## config.mk

```make
export PLATFORM = asap7
export DESIGN_NAME = prb_seq
export DESIGN_NICKNAME = d
export VERILOG_FILES = /design/src/rtl/prb_seq.sv
export SDC_FILE = /design/constraint.sdc
export NUM_CORES = 1
export LEC_CHECK = 0
export BUFFER_PORTS_ARGS = -buffer_cell BUFx4_ASAP7_75t_R
export CELL_PAD_IN_SITES_DETAIL_PLACEMENT = 2
export CELL_PAD_IN_SITES_GLOBAL_PLACEMENT = 2
export CORE_MARGIN = 1
export CORE_UTILIZATION = 39
export CORNER = BC
export CTS_CLUSTER_SIZE = 16
export DETAILED_ROUTE_END_ITERATION = 6
export PLACE_DENSITY = 0.94
export SETUP_SLACK_MARGIN = 10.0
export SLEW_MARGIN = 20
export SYNTH_ARGS = -nofsm -noshare
export SYNTH_HDL_FRONTEND = slang
export SYNTH_SLANG_ARGS = --single-unit
```

## constraint.sdc

```tcl
# times in ps, capacitances in fF
create_clock -name clk -period 670 [get_ports clk]
set_input_delay 134 -clock clk [delete_from_list [all_inputs] [get_ports clk]]
set_output_delay 134 -clock clk [all_outputs]
set_load 2 [all_outputs]
```

## src/rtl/prb_seq.sv

```systemverilog
// Sequential PRB mask unit: latches N operands, registers relevance / leading-zero
// masks, then streams a masked SC index for exactly 2^k beats and pulses done.
module prb_seq #(
  parameter int W        = 8,
  parameter int N        = 2,
  parameter int CORR     = 0,
  parameter int S_GROUPS = (CORR != 0) ? 1 : N
) (
  input  logic                         clk,
  input  logic                         rst,
  input  logic                         in_valid,
  output logic                         in_ready,
  input  logic [N-1:0][W-1:0]          Bxs,
  output logic [S_GROUPS-1:0][W-1:0]   S,
  output logic [W-1:0]                 ell,
  output logic [$clog2(W+1)-1:0]       len,
  output logic [W-1:0]                 cnt,
  output logic                         cnt_valid,
  input  logic                         cnt_ready,
  output logic                         done
);

  localparam int LW = $clog2(W + 1);

  typedef enum logic [1:0] {IDLE, CALC, RUN, DONE} state_t;

  state_t                      state, state_nxt;
  logic [N-1:0][W-1:0]         bxs_q;
  logic [W:0]                  c;
  logic [LW-1:0]               tz_q;
  logic [W-1:0]                bx_or;
  logic [W-1:0]                ell_c;
  logic [W-1:0]                tzd_or;
  logic [S_GROUPS-1:0][W-1:0]  s_c;
  logic [LW-1:0]               len_c;
  logic [LW-1:0]               tz_c;
  logic [W:0]                  last_c;

  // Ones strictly below the lowest set bit; x | -x covers that bit and everything above.
  function automatic logic [W-1:0] tzd(input logic [W-1:0] x);
    logic [W-1:0] neg;
    neg = -x;
    return ~(x | neg);
  endfunction

  function automatic logic [W-1:0] lzd(input logic [W-1:0] x);
    logic [W-1:0] r;
    logic         seen;
    r    = '0;
    seen = 1'b0;
    for (int i = W - 1; i >= 0; i--) begin
      seen = seen | x[i];
      r[i] = ~seen;
    end
    return r;
  endfunction

  function automatic int popcnt(input logic [W-1:0] x);
    int s;
    s = 0;
    for (int i = 0; i < W; i++) s += int'(x[i]);
    return s;
  endfunction

  // NOTE: every signal written in an always_comb gets a default before any branch, so no latch is inferred.
  always_comb begin
    bx_or = '0;
    for (int i = 0; i < N; i++) bx_or = bx_or | bxs_q[i];
  end

  // k = m - tz + 1 is the width of the span between the leading and trailing zero masks.
  always_comb begin
    ell_c  = lzd(bx_or);
    tzd_or = tzd(bx_or);
    tz_c   = LW'(popcnt(tzd_or));
    len_c  = (bx_or == '0) ? '0 : LW'(W - popcnt(ell_c) - popcnt(tzd_or));
    s_c    = '1;
    for (int g = 0; g < S_GROUPS; g++)
      s_c[g] = ((CORR != 0) ? tzd_or : tzd(bxs_q[g])) | ell_c;
  end

  assign last_c = ({{W{1'b0}}, 1'b1} << len) - 1'b1;

  always_comb begin
    state_nxt = state;
    case (state)
      IDLE: if (in_valid) state_nxt = CALC;
      CALC: state_nxt = (bx_or != '0) ? RUN : DONE;
      RUN:  if (cnt_ready && (c == last_c)) state_nxt = DONE;
      DONE: state_nxt = IDLE;
      default: state_nxt = IDLE;
    endcase
  end

  // NOTE: sequential state is assigned with <= so every register samples pre-edge values.
  always_ff @(posedge clk) begin
    if (rst) begin
      state <= IDLE;
      S     <= '1;
      ell   <= '1;
      len   <= '0;
      tz_q  <= '0;
      c     <= '0;
    end else begin
      state <= state_nxt;
      case (state)
        CALC: begin
          S    <= s_c;
          ell  <= ell_c;
          len  <= len_c;
          tz_q <= tz_c;
          c    <= '0;
        end
        RUN:     if (cnt_ready) c <= c + 1'b1;
        default: ;
      endcase
    end
  end

  // NOTE: the operand buffer is pure datapath and needs no reset; CALC only reads it after an accept.
  always_ff @(posedge clk) begin
    if (state == IDLE && in_valid) bxs_q <= Bxs;
  end

  // Outputs decode registered state only, so no input reaches an output combinationally.
  assign in_ready  = (state == IDLE);
  assign cnt_valid = (state == RUN);
  assign done      = (state == DONE);
  assign cnt       = cnt_valid ? (c[W-1:0] << tz_q) : '0;

endmodule

```

## Yosys cells after proc, flatten, opt, wreduce, memory -nomap -nowiden

Cells that the tools add are included.

| storage, ports and cells | value |
|---|---|
| input port bits | 20 |
| register bits after elaboration | 59 |
| output and inout bits | 39 |
| logic and storage cells | 79 |

| cells by class | value |
|---|---|
| multiplexer cells | 8 |
| shift-type cells | 2 |
| $add $sub $neg | 21 |
| eq/ne operators | 7 |
| reduce and logical (&&, ||, !) cells | 8 |
| bitwise gates (word level) | 24 |

Operators with widths:

| kind | number |
|---|---|
| 8-bit bitwise OR | 6 |
| 4-bit by 1-bit adder with 4-bit output | 8 |
| 8-bit negation | 3 |
| 8-bit NOT | 3 |
| 9-bit case mux with 2 select lines | 1 |
| 9-bit by 1-bit adder with 9-bit output, second input constant | 1 |
| 9-bit equality test | 1 |
| 9-bit two-way mux | 1 |
| 1-bit by 4-bit << shifter with 9-bit output, first input constant | 1 |
| 9-bit by 1-bit subtractor with 9-bit output, second input constant | 1 |
| 3-bit by 1-bit adder with 4-bit output | 2 |
| 8-bit logical NOT | 1 |
| 8-bit two-way mux | 1 |
| 1-bit NOT | 8 |
| 2-bit case mux with 4 select lines | 1 |
| 8-bit nonzero test | 1 |
| 8-bit by 4-bit << shifter with 8-bit output | 1 |
| 1-bit bitwise OR | 7 |
| 2-bit by 1-bit adder with 3-bit output | 2 |
| 1-bit by 1-bit adder with 2-bit output | 2 |
| 2-bit equality test, second input constant | 2 |
| 2-bit two-way mux | 2 |
| 4-bit two-way mux | 1 |
| 2-bit by 1-bit inequality test with 1-bit output, second input constant | 2 |
| other kinds (9) | 11 |

## Longest topological paths before layout

Gate-level depths: netlist of the first run.

| logic depth | value |
|---|---|
| depth after elaboration | 19 |
| mapped depth | 12 |
| gate-level depth less buffers | 11 |

## Least setup slack after synthesis of the first run

No wires, ideal clock.

| timing path | value |
|---|---|
| path type | reg-to-reg |
| from | register bxs_q[1] (netlist bit) |
| to | register len[2] |
| buffers on the path | 0 |
| required time | 654.9 ps |
| slack | 360.2 ps |
| arrival | 294.7 ps |
| clock period less this slack | 309.8 ps |
| stages on the path, launching flop included | 12 |
| library setup time | 15.1 ps |
| cells stage by stage | DFFHQNx1 > AND4x2 > NAND2x1 > OA21x2 > AO21x1 > XNOR2x2 > FAx1 > OA21x2 > AO21x2 > XOR2x1 > XOR2x2 > AO22x2 |

| between the ends | value |
|---|---|
| longest elaborated chain between the ends | 14 |
| elaborated cells between the ends (all ways) | 26 |
| classes of those cells | 17 x add/sub; 1 x mux; 7 x bitwise; 1 x reduce/logical |

Ends and longest elaborated chain:

| what | line | RTL |
|---|---|---|
| start: declaration | 28 | `logic [N-1:0][W-1:0] bxs_q;` |
| start signal: assignment | 122 | `if (state == IDLE && in_valid) bxs_q <= Bxs;` |
| 8-bit bitwise OR * | 68 | `for (int i = 0; i < N; i++) bx_or = bx_or \| bxs_q[i];` |
| 1-bit bitwise OR (2 in a row) | 52 | `seen = seen \| x[i];` |
| 1-bit NOT | 53 | `r[i] = ~seen;` |
| 1-bit by 1-bit adder with 2-bit output | 61 | `for (int i = 0; i < W; i++) s += int'(x[i]);` |
| 2-bit by 1-bit adder with 3-bit output | 61 |  |
| 3-bit by 1-bit adder with 4-bit output | 61 |  |
| 4-bit by 1-bit adder with 4-bit output (4 in a row) | 61 |  |
| 4-bit subtractor (2 in a row) | 76 | `len_c = (bx_or == '0) ? '0 : LW'(W - popcnt(ell_c) - popcnt(tzd_or));` |
| 4-bit two-way mux * | 76 |  |
| end signal: assignment | 110 | `len <= len_c;` |
| end: declaration | 16 | `output logic [$clog2(W+1)-1:0] len,` |

Mark *: on every way between the ends. The rest lies on a longest branch, timed or not.
A chain may end at the register's enable or synchronous reset.

## Worst setup path in the final report of the first run

| timing path | value |
|---|---|
| from | register state[1] |
| to | output port cnt[4] |

| between the ends | value |
|---|---|
| longest elaborated chain between the ends | 2 |

Ends and longest elaborated chain:

| what | line | RTL |
|---|---|---|
| start: declaration | 27 | `state_t state, state_nxt;` |
| start signal: assignment | 105 | `state <= state_nxt;` |
| 2-bit equality test | 127 | `assign cnt_valid = (state == RUN);` |
| 8-bit two-way mux | 129 | `assign cnt = cnt_valid ? (c[W-1:0] << tz_q) : '0;` |
| end: declaration | 17 | `output logic [W-1:0] cnt,` |

No other way between the ends.

==> results of run 1 <==
==> how the worst min path moves through the flow <==
stage / depth (start not counted) / to
2_1_floorplan: 1 / ell[5]
3_3_place_gp: 1 / ell[5]
3_5_place_dp: 1 / ell[5]
4_1_cts: 1 / ell[5]
5_1_grt: 1 / ell[5]
6_report: 1 / S[4]
==> layer usage <==
layer / routed length, um / up-vias
M1: - / 1442
M4: 66 / 38
M2: 441 / 1992
M3: 567 / 123
M7: 0 / -
M5: 30 / 0
M6: 0 / 0
==> critical path, stage by stage (launching register included) <==
cell	delay [ps]
DFFHQNx1_ASAP7_75t_R	76
INVx1_ASAP7_75t_R	43
AND2x2_ASAP7_75t_R	28
AND3x1_ASAP7_75t_R	23
AND4x1_ASAP7_75t_R	23
AO21x1_ASAP7_75t_R	12
BUFx4_ASAP7_75t_R	18
==> cells in the final DEF (no fill, tap or decap), types with 7 or more instances in the layout <==
cell / Yosys / routed
OA211x2_ASAP7_75t_R: 11 / 11
AND2x2_ASAP7_75t_R: 30 / 30
XNOR2x2_ASAP7_75t_R: 8 / 8
OR2x2_ASAP7_75t_R: 7 / 7
NOR2x1_ASAP7_75t_R: 23 / 23
OR3x1_ASAP7_75t_R: 16 / 16
AND4x1_ASAP7_75t_R: 7 / 7
INVx1_ASAP7_75t_R: 47 / 47
AO21x1_ASAP7_75t_R: 59 / 59
AND3x1_ASAP7_75t_R: 18 / 18
OA21x2_ASAP7_75t_R: 10 / 10
OAI21x1_ASAP7_75t_R: 8 / 8
NAND2x1_ASAP7_75t_R: 21 / 21
BUFx4_ASAP7_75t_R: 0 / 67
DFFHQNx1_ASAP7_75t_R: 59 / 59
==> through the flow <==
step | instance area (um^2) | hold slack (ps)
floorplan | 47.84 | 34.11
global placement | 54.38 | 35.63
detailed placement | 54.38 | 35.38
CTS | 56.42 | 36.07
global route | 56.42 | 37.19
finish | 56.42 | 35.88
==> cell type report <==
cell class                 instances  area, um^2  area share (%)
clock buffer                      14       1.895           3.359
clock inverter                     2      0.1458          0.2584
inverter                          48       2.114           3.747
multi-input combinational        267       26.81           47.52
sequential                        59       17.20           30.49
tap                               80       2.333           4.134
timing repair buffer              58       5.919           10.49
==> power by group through the flow <==
stage,Clock [uW],Combinational [uW],Sequential (uW)
final,124,138,183
after global routing,129,144,184
after CTS,125,139,183
after detailed placement,0,138,187
after global placement,0,136,187
after floorplan,0,119,178
==> kinds of logic (layout without fill, tap and decap cells) <==
logic type	after synthesis	count (layout)
compound gates	116	116
xor+xnor	12	12
fa+ha+maj	1	1
buf+inv	70	122
flops	59	59
simple gates	138	138
==> state kept, by name (all words and copies together), names as in the netlist <==
| name | count |
|---|---|
| S | 16 |
| bxs_q | 16 |
| c | 9 |
| ell | 8 |
| len | 4 |
| tz_q | 4 |
| state | 2 |
==> results.txt, run 1 <==
----------------------------------------------------
[Global route]
  Aggregate global routing overflow ... 0
  Total routing usage reported by global routing ... 8.162%
  Largest net degree at the start of global routing ... 34
  First-pass GRT wire length ... ~1700 um
  Routing usage on M2 ... between 15 and 20%
  Via count of the first global-routing pass ... approximately 3,700
  Global routing M4 resource utilization ... 2.762%
  Most used routing layer ... M2
  GR Util M3 ... between 10% and 20%

[Synthesis]
  Post-synthesis cell count ... 396
  Post-synthesis instance area ... 47.84 um^2
  Fraction of synthesized cell area taken by the top area cell type ... a little over a third
  Adder-Cell Fraction of Synth Area ... less than 1%
  XOR/XNOR Fraction of Synth Area ... slightly above 4%
  Mapped Nets ... between 400 and 500
  Post-synthesis cell type with the largest combined area ... DFFHQNx1_ASAP7_75t_R
  Commonest register cell after synthesis ... DFFHQNx1_ASAP7_75t_R
  Leading cell types by total area after synthesis ... DFFHQNx1_ASAP7_75t_R, AO21x1_ASAP7_75t_R, AND2x2_ASAP7_75t_R
  Most used standard cells in the synthesized netlist ... AO21x1_ASAP7_75t_R, DFFHQNx1_ASAP7_75t_R, INVx1_ASAP7_75t_R
  Post-synth ARST share ... 0%
  Distinct cell type count of the synthesized netlist ... 38
  Post-synthesis sequential area ratio ... between 30 and 40%
  Syn Area/Cell ... between 0.1 and 0.15 um^2
  Largest family of logic cells by synthesized area ... simple AND/OR/NAND/NOR gates
  Post-synthesis compound-gate area fraction ... around 25%
  Yosys warns ... 1
  Simple-gate area share of the yosys netlist ... 26.42%
  #FFs+latches synth ... 59

[Drt]
  Drt drc ... 0
  Pre-antenna DRT Iters ... 2
  Via density per instance ... slightly below 7
  Vias after detailed routing ... between 3,000 and 4,000
  Number of DRC markers after the initial detailed-route iteration ... between 70 and 80
  Final routed wirelength across all metal layers ... between 1000 and 1500 um
  ANT nets after route ... 0
  Detail-routed net length per standard cell ... 2.095 um

[Worst setup path]
  Max Fanout on Critical Path ... 20
  Required time of the critical path ... between 500 and 600 ps
  Arrival time worst endpoint ... ~270 ps
  Crit path to ... cnt[4]
  Worst Setup Path Type ... reg2out
  Setup slack of the most critical reg-to-reg path ... 343 ps
  Launching element type of the critical path ... flop
  Endpoint of the worst-slack reg-to-reg timing path ... len[2]
  Cell count of the worst reg-to-reg path ... 11
  Reg-to-reg startpoint ... bxs_q[1]
  Worst Setup End Kind ... output port
  Setup crit start ... state[1]

[Job]
  Max capacitance violation total ... 0

[Floorplan]
  Standard-cell rows ... 40
  Die boundary height ... approximately 13 um
  IO Count ... 59
  Core area ... between 100 and 150 um^2
  Die Outline Area ... between 150 and 200 um^2
  Initial core utilization ... 40.21%
  Die Span X ... 13.08 um

[Status]
  Run status ... complete, no violations

[Timing]
  Setup repair after global routing missed its margin ... false
  Slew headroom ... 29.16%
  Setup TNS after final layout ... 0 ps
  Maximum clock rate ... 2462 MHz
  Smallest setup slack after layout ... about 260 ps
  Worst Max-Slew Pin Slew ... 226.7 ps
  Tcrit/Tclk final ... between 60% and 70%
  Fin. Hold Viols ... 0
  Worst Clk Skew ... around 2.9 ps
  Min Tclk post-route ... between 400 and 500 ps
  Final Max Slew Viols ... 0
  Final setup vio count ... 0

[Layout]
  Number of nets in the layout ... roughly 460
  Area added between synthesis and finish ... 17.95%
  Count of fill cells added during filler insertion ... slightly below 800
  Core occupancy in the finished layout ... 47.43%
  Non-filler instance count after layout ... 528
  Antenna cells ... 0
  Share of post-route cells with drive strength above 1 ... a little over a third

[Clocking]
  Clock transition at the registers of the reported paths ... about 16 ps
  CTS sink cnt ... just under 60
  H-tree lvl count ... 3
  Insertion delay to the later sink of the worst-skew pair ... 46 ps
  Number of gates resized after cts ... 0
  Clock tree from TritonCTS ... done
  Num CTS Buffers ... 9
  Post-CTS Repair Setup Buffers ... 0
  Maximum root-to-sink buffer count ... 2
  Number of buffers inserted for hold repair after clock tree synthesis ... 0
  Clock root buffer master ... BUFx4_ASAP7_75t_R

[Place]
  Setup Slack @ Placement ... roughly 320 ps
  Placed cell count ... 512
  Detailed-placement wirelength estimate ... between 800 and 900 um
  Input/output buffers ... 58
  Routability-driven placement congestion ratio ... between 0.5 and 0.6

[Pwr]
  Power density over cell area ... about 8000 nW/um^2
  Sw Share ... ~31%
  Static leakage power ... ~0.038 uW
  Flop pwr share ... 41.1%
  Overall power ... between 400 and 500 uW
  Maximum VDD drop ... approximately 2.3 mV
  Reported net switching power ... 137.8 uW
  Share of power burned in combinational logic ... between 30% and 40%
  Clock network fraction of total power ... between 20% and 30%
  Total internal power ... 306.6 uW

[Hold path]
  Worst min path class ... reg2reg
  Hold path startpoint ... S[4]

----------------------------------------------------
Note: power is estimated with default switching activity, not from simulation.
==> run 2, diff against run 1 <==
- CORE_UTILIZATION: 39 -> 33
- PLACE_DENSITY: 0.94 -> 0.86
- clock period: 670 -> 360 ps (I/O delays scaled with it)
==> run 2 against run 1 <==
Compared with the run above: wire length is 0.45% higher; sequential power is 84% higher; critical path depth is 5 higher; critical endpoint is now len[3]; largest cell class unchanged; largest power group unchanged.
==> results.txt, run 2 (synthesis gave the netlist of run 1 again) <==
----------------------------------------------------
[Global route]
  Via count of the first global-routing pass ... 3,613 (was 3,657)
  First-pass GRT wire length ... 1767 um (was 1748 um)
  Aggregate global routing overflow ... 0 (unchanged)
  Total routing usage reported by global routing ... 7.066% (was 8.162%)
  Largest net degree at the start of global routing ... 34 (unchanged)

[Worst setup path]
  Largest stage delay, worst path ... 53 ps (was 76 ps)
  Cell seen most often among critical-path stages ... AOI21x1_ASAP7_75t_R
  Setup crit start ... bxs_q[1] (was state[1])
  Reg-to-reg startpoint ... bxs_q[1] (unchanged)
  Crit-path cells ... AND4x2, NAND2x1, AOI21x1, OR2x2, AO21x1, FAx1, OA21x2, AO21x2, XOR2x1, OR4x1, AOI21x1 (was INVx1, AND2x2, AND3x1, AND4x1, AO21x1, BUFx4)
  Setup slack of the most critical reg-to-reg path ... 36 ps (was 343 ps)
  Cell count of the worst reg-to-reg path ... 11 (unchanged)
  Standard cell with the maximum stage delay on the critical path ... DFFHQNx1_ASAP7_75t_R (unchanged)
  Required time of the critical path ... 395 ps (was 536 ps)
  Crit path to ... len[3] (was cnt[4])
  Max Fanout on Critical Path ... 6 (was 20)
  Worst Setup End Kind ... flop (was output port)
  Critical Path Stages ... 11 (was 6)
  Buffers and inverters on the worst path ... 0 (was 2)
  Launching element type of the critical path ... flop (unchanged)
  Arrival time worst endpoint ... 359 ps (was 272 ps)
  Worst path top cell family by delay ... simple AND/OR/NAND/NOR gates (was flip-flops)
  Endpoint of the worst-slack reg-to-reg timing path ... len[3] (was len[2])
  Worst Setup Path Type ... reg2reg (was reg2out)

[Drt]
  Vias after detailed routing ... 3,618 (was 3,595)
  Pre-antenna DRT Iters ... 3 (was 2)
  Detail-routed net length per standard cell ... 2.057 um (was 2.095 um)
  ANT nets after route ... 0 (unchanged)
  WL M4 ... 70 um (was 66 um)
  Number of DRC markers after the initial detailed-route iteration ... 84 (was 79)
  Via density per instance ... 6.700 (was 6.809)
  M3 wire length ... 537 um (was 567 um)
  Routed length on M2 ... 473 um (was 441 um)
  Drt drc ... 0 (unchanged)
  Final routed wirelength across all metal layers ... 1111 um (was 1106 um)
  Uppermost layer routed ... M5 (unchanged)

[Layout]
  Non-filler instance count after layout ... 540 (was 528)
  Count of fill cells added during filler insertion ... 898 (was 777)
  Largest registers ranked by flip-flop count ... S (16), bxs_q (16), c (9) (unchanged)
  Number of nets in the layout ... 468 (was 464)
  Area added between synthesis and finish ... 19.23% (was 17.95%)
  Most common cell after layout, fill and taps aside ... BUFx4_ASAP7_75t_R (unchanged)
  Antenna cells ... 0 (unchanged)
  Most used cells in the layout excluding fill and tap cells ... BUFx4_ASAP7_75t_R, DFFHQNx1_ASAP7_75t_R, AO21x1_ASAP7_75t_R (unchanged)
  Share of post-route cells with drive strength above 1 ... 35.84% (was 35.27%)

[Hold path]
  Hold path startpoint ... ell[5] (was S[4])
  Worst min path class ... reg2reg (unchanged)

[Timing]
  Smallest setup slack after layout ... 36.04 ps (was 263.9 ps)
  Slew headroom ... 71.34% (was 29.16%)
  Final Max Slew Viols ... 0 (unchanged)
  Tcrit/Tclk final ... between 80% and 90%
  Min Tclk post-route ... around 320 ps
  Maximum clock rate ... slightly above 3000 MHz
  Setup TNS after final layout ... 0 ps (unchanged)
  Worst Clk Skew ... 3.499 ps (was 2.920 ps)
  Setup repair after global routing missed its margin ... false (unchanged)
  Final setup vio count ... 0 (unchanged)
  Fin. Hold Viols ... 0 (unchanged)
  Hold WS ... 35.85 ps (was 35.88 ps)
  Worst Max-Slew Pin Slew ... 91.73 ps (was 226.7 ps)

[Floorplan]
  Die Span X ... 14.04 um (was 13.08 um)
  IO Count ... 59 (unchanged)
  Initial core utilization ... 33.59% (was 40.21%)
  Die boundary height ... 14.04 um (was 13.08 um)
  Die Outline Area ... 197.1 um^2 (was 171.0 um^2)
  Standard-cell rows ... 44 (was 40)
  Core area ... 142.4 um^2 (was 119.0 um^2)

[Clocking]
  Post-CTS Repair Setup Buffers ... 0 (unchanged)
  CTS sink cnt ... 59 (unchanged)
  Insertion delay to the later sink of the worst-skew pair ... 47 ps (was 46 ps)
  H-tree lvl count ... 3 (unchanged)
  Number of buffers inserted for hold repair after clock tree synthesis ... 0 (unchanged)
  Clock root buffer master ... BUFx4_ASAP7_75t_R (unchanged)
  Clock tree from TritonCTS ... done (unchanged)
  Number of gates resized after cts ... 0 (unchanged)
  Maximum root-to-sink buffer count ... 2 (unchanged)
  Clock transition at the registers of the reported paths ... 16 ps (about the same)
  Num CTS Buffers ... 9 (unchanged)

[Place]
  Detailed-placement wirelength estimate ... 864.8 um (was 857.3 um)
  Placed cell count ... 524 (was 512)
  Setup Slack @ Placement ... 35.06 ps (was 315.8 ps)
  Routability-driven placement congestion ratio ... 0.5414 (was 0.5173)
  Input/output buffers ... 58 (unchanged)

[Pwr]
  Reported net switching power ... 255.5 uW (was 137.8 uW)
  Share of power burned in combinational logic ... 31.4% (was 31.0%)
  Power density over cell area ... 14,540 nW/um^2 (was 7875 nW/um^2)
  Maximum VDD drop ... 2.697 mV (was 2.325 mV)
  Overall power ... 829.3 uW (was 444.4 uW)
  Clock network fraction of total power ... 28.1% (was 27.9%)
  Sw Share ... 30.81% (was 31.00%)
  Flop pwr share ... 40.5% (was 41.1%)
  Total internal power ... 573.7 uW (was 306.6 uW)
  Static leakage power ... 0.03856 uW (was 0.03813 uW)

[Status]
  Run status ... complete, no violations (unchanged)

[Job]
  Max capacitance violation total ... 0 (unchanged)

----------------------------------------------------
[run 2: layout make-up]
type / count / area (um^2) / share of cell area [%]
flip-flops and latches: 59 / 17.20 / 30.16
inverters: 48 / 2.114 / 3.707
clock inverters: 1 / 0.1021 / 0.1789
multi-input cells: 267 / 26.81 / 47.01
well taps: 88 / 2.566 / 4.499
repair buffers: 62 / 6.269 / 10.99
clock buffers: 15 / 1.968 / 3.451
[run 2: metrics by stage]
| step | util, % | cell area, um^2 |
|---|---|---|
| 2_1_floorplan | - | 47.84 |
| 3_3_place_gp | 38.60 | 54.97 |
| 3_5_place_dp | 38.60 | 54.97 |
| 4_1_cts | 40.05 | 57.04 |
| 5_1_grt | 40.05 | 57.04 |
| 6_report | 40.05 | 57.04 |
[run 2: worst min path at each step]
stage | endpoint | slack [ps] | cells after the start
detailed placement | ell[5] | 36 | 1
global route | S[4] | 38 | 1
floorplan | ell[5] | 34 | 1
CTS | ell[5] | 36 | 1
finish | ell[5] | 36 | 1
global placement | ell[5] | 35 | 1
[run 2: power by group through the flow]
stage                     Clock (uW)  Sequential, uW  Combinational [uW]
after floorplan                    0             331                 221
after global placement             0             343                 259
after detailed placement           0             345                 261
after CTS                        234             336                 262
after global routing             242             339                 273
final                            233             336                 261
[run 2: per-layer routing]
layer / vias up / track usage [%]
M7: - / 0
M4: 38 / 2.521
M3: 138 / 13.96
M5: 0 / 1.889
M1: 1451 / -
M6: 0 / 0
M2: 1991 / 15.93
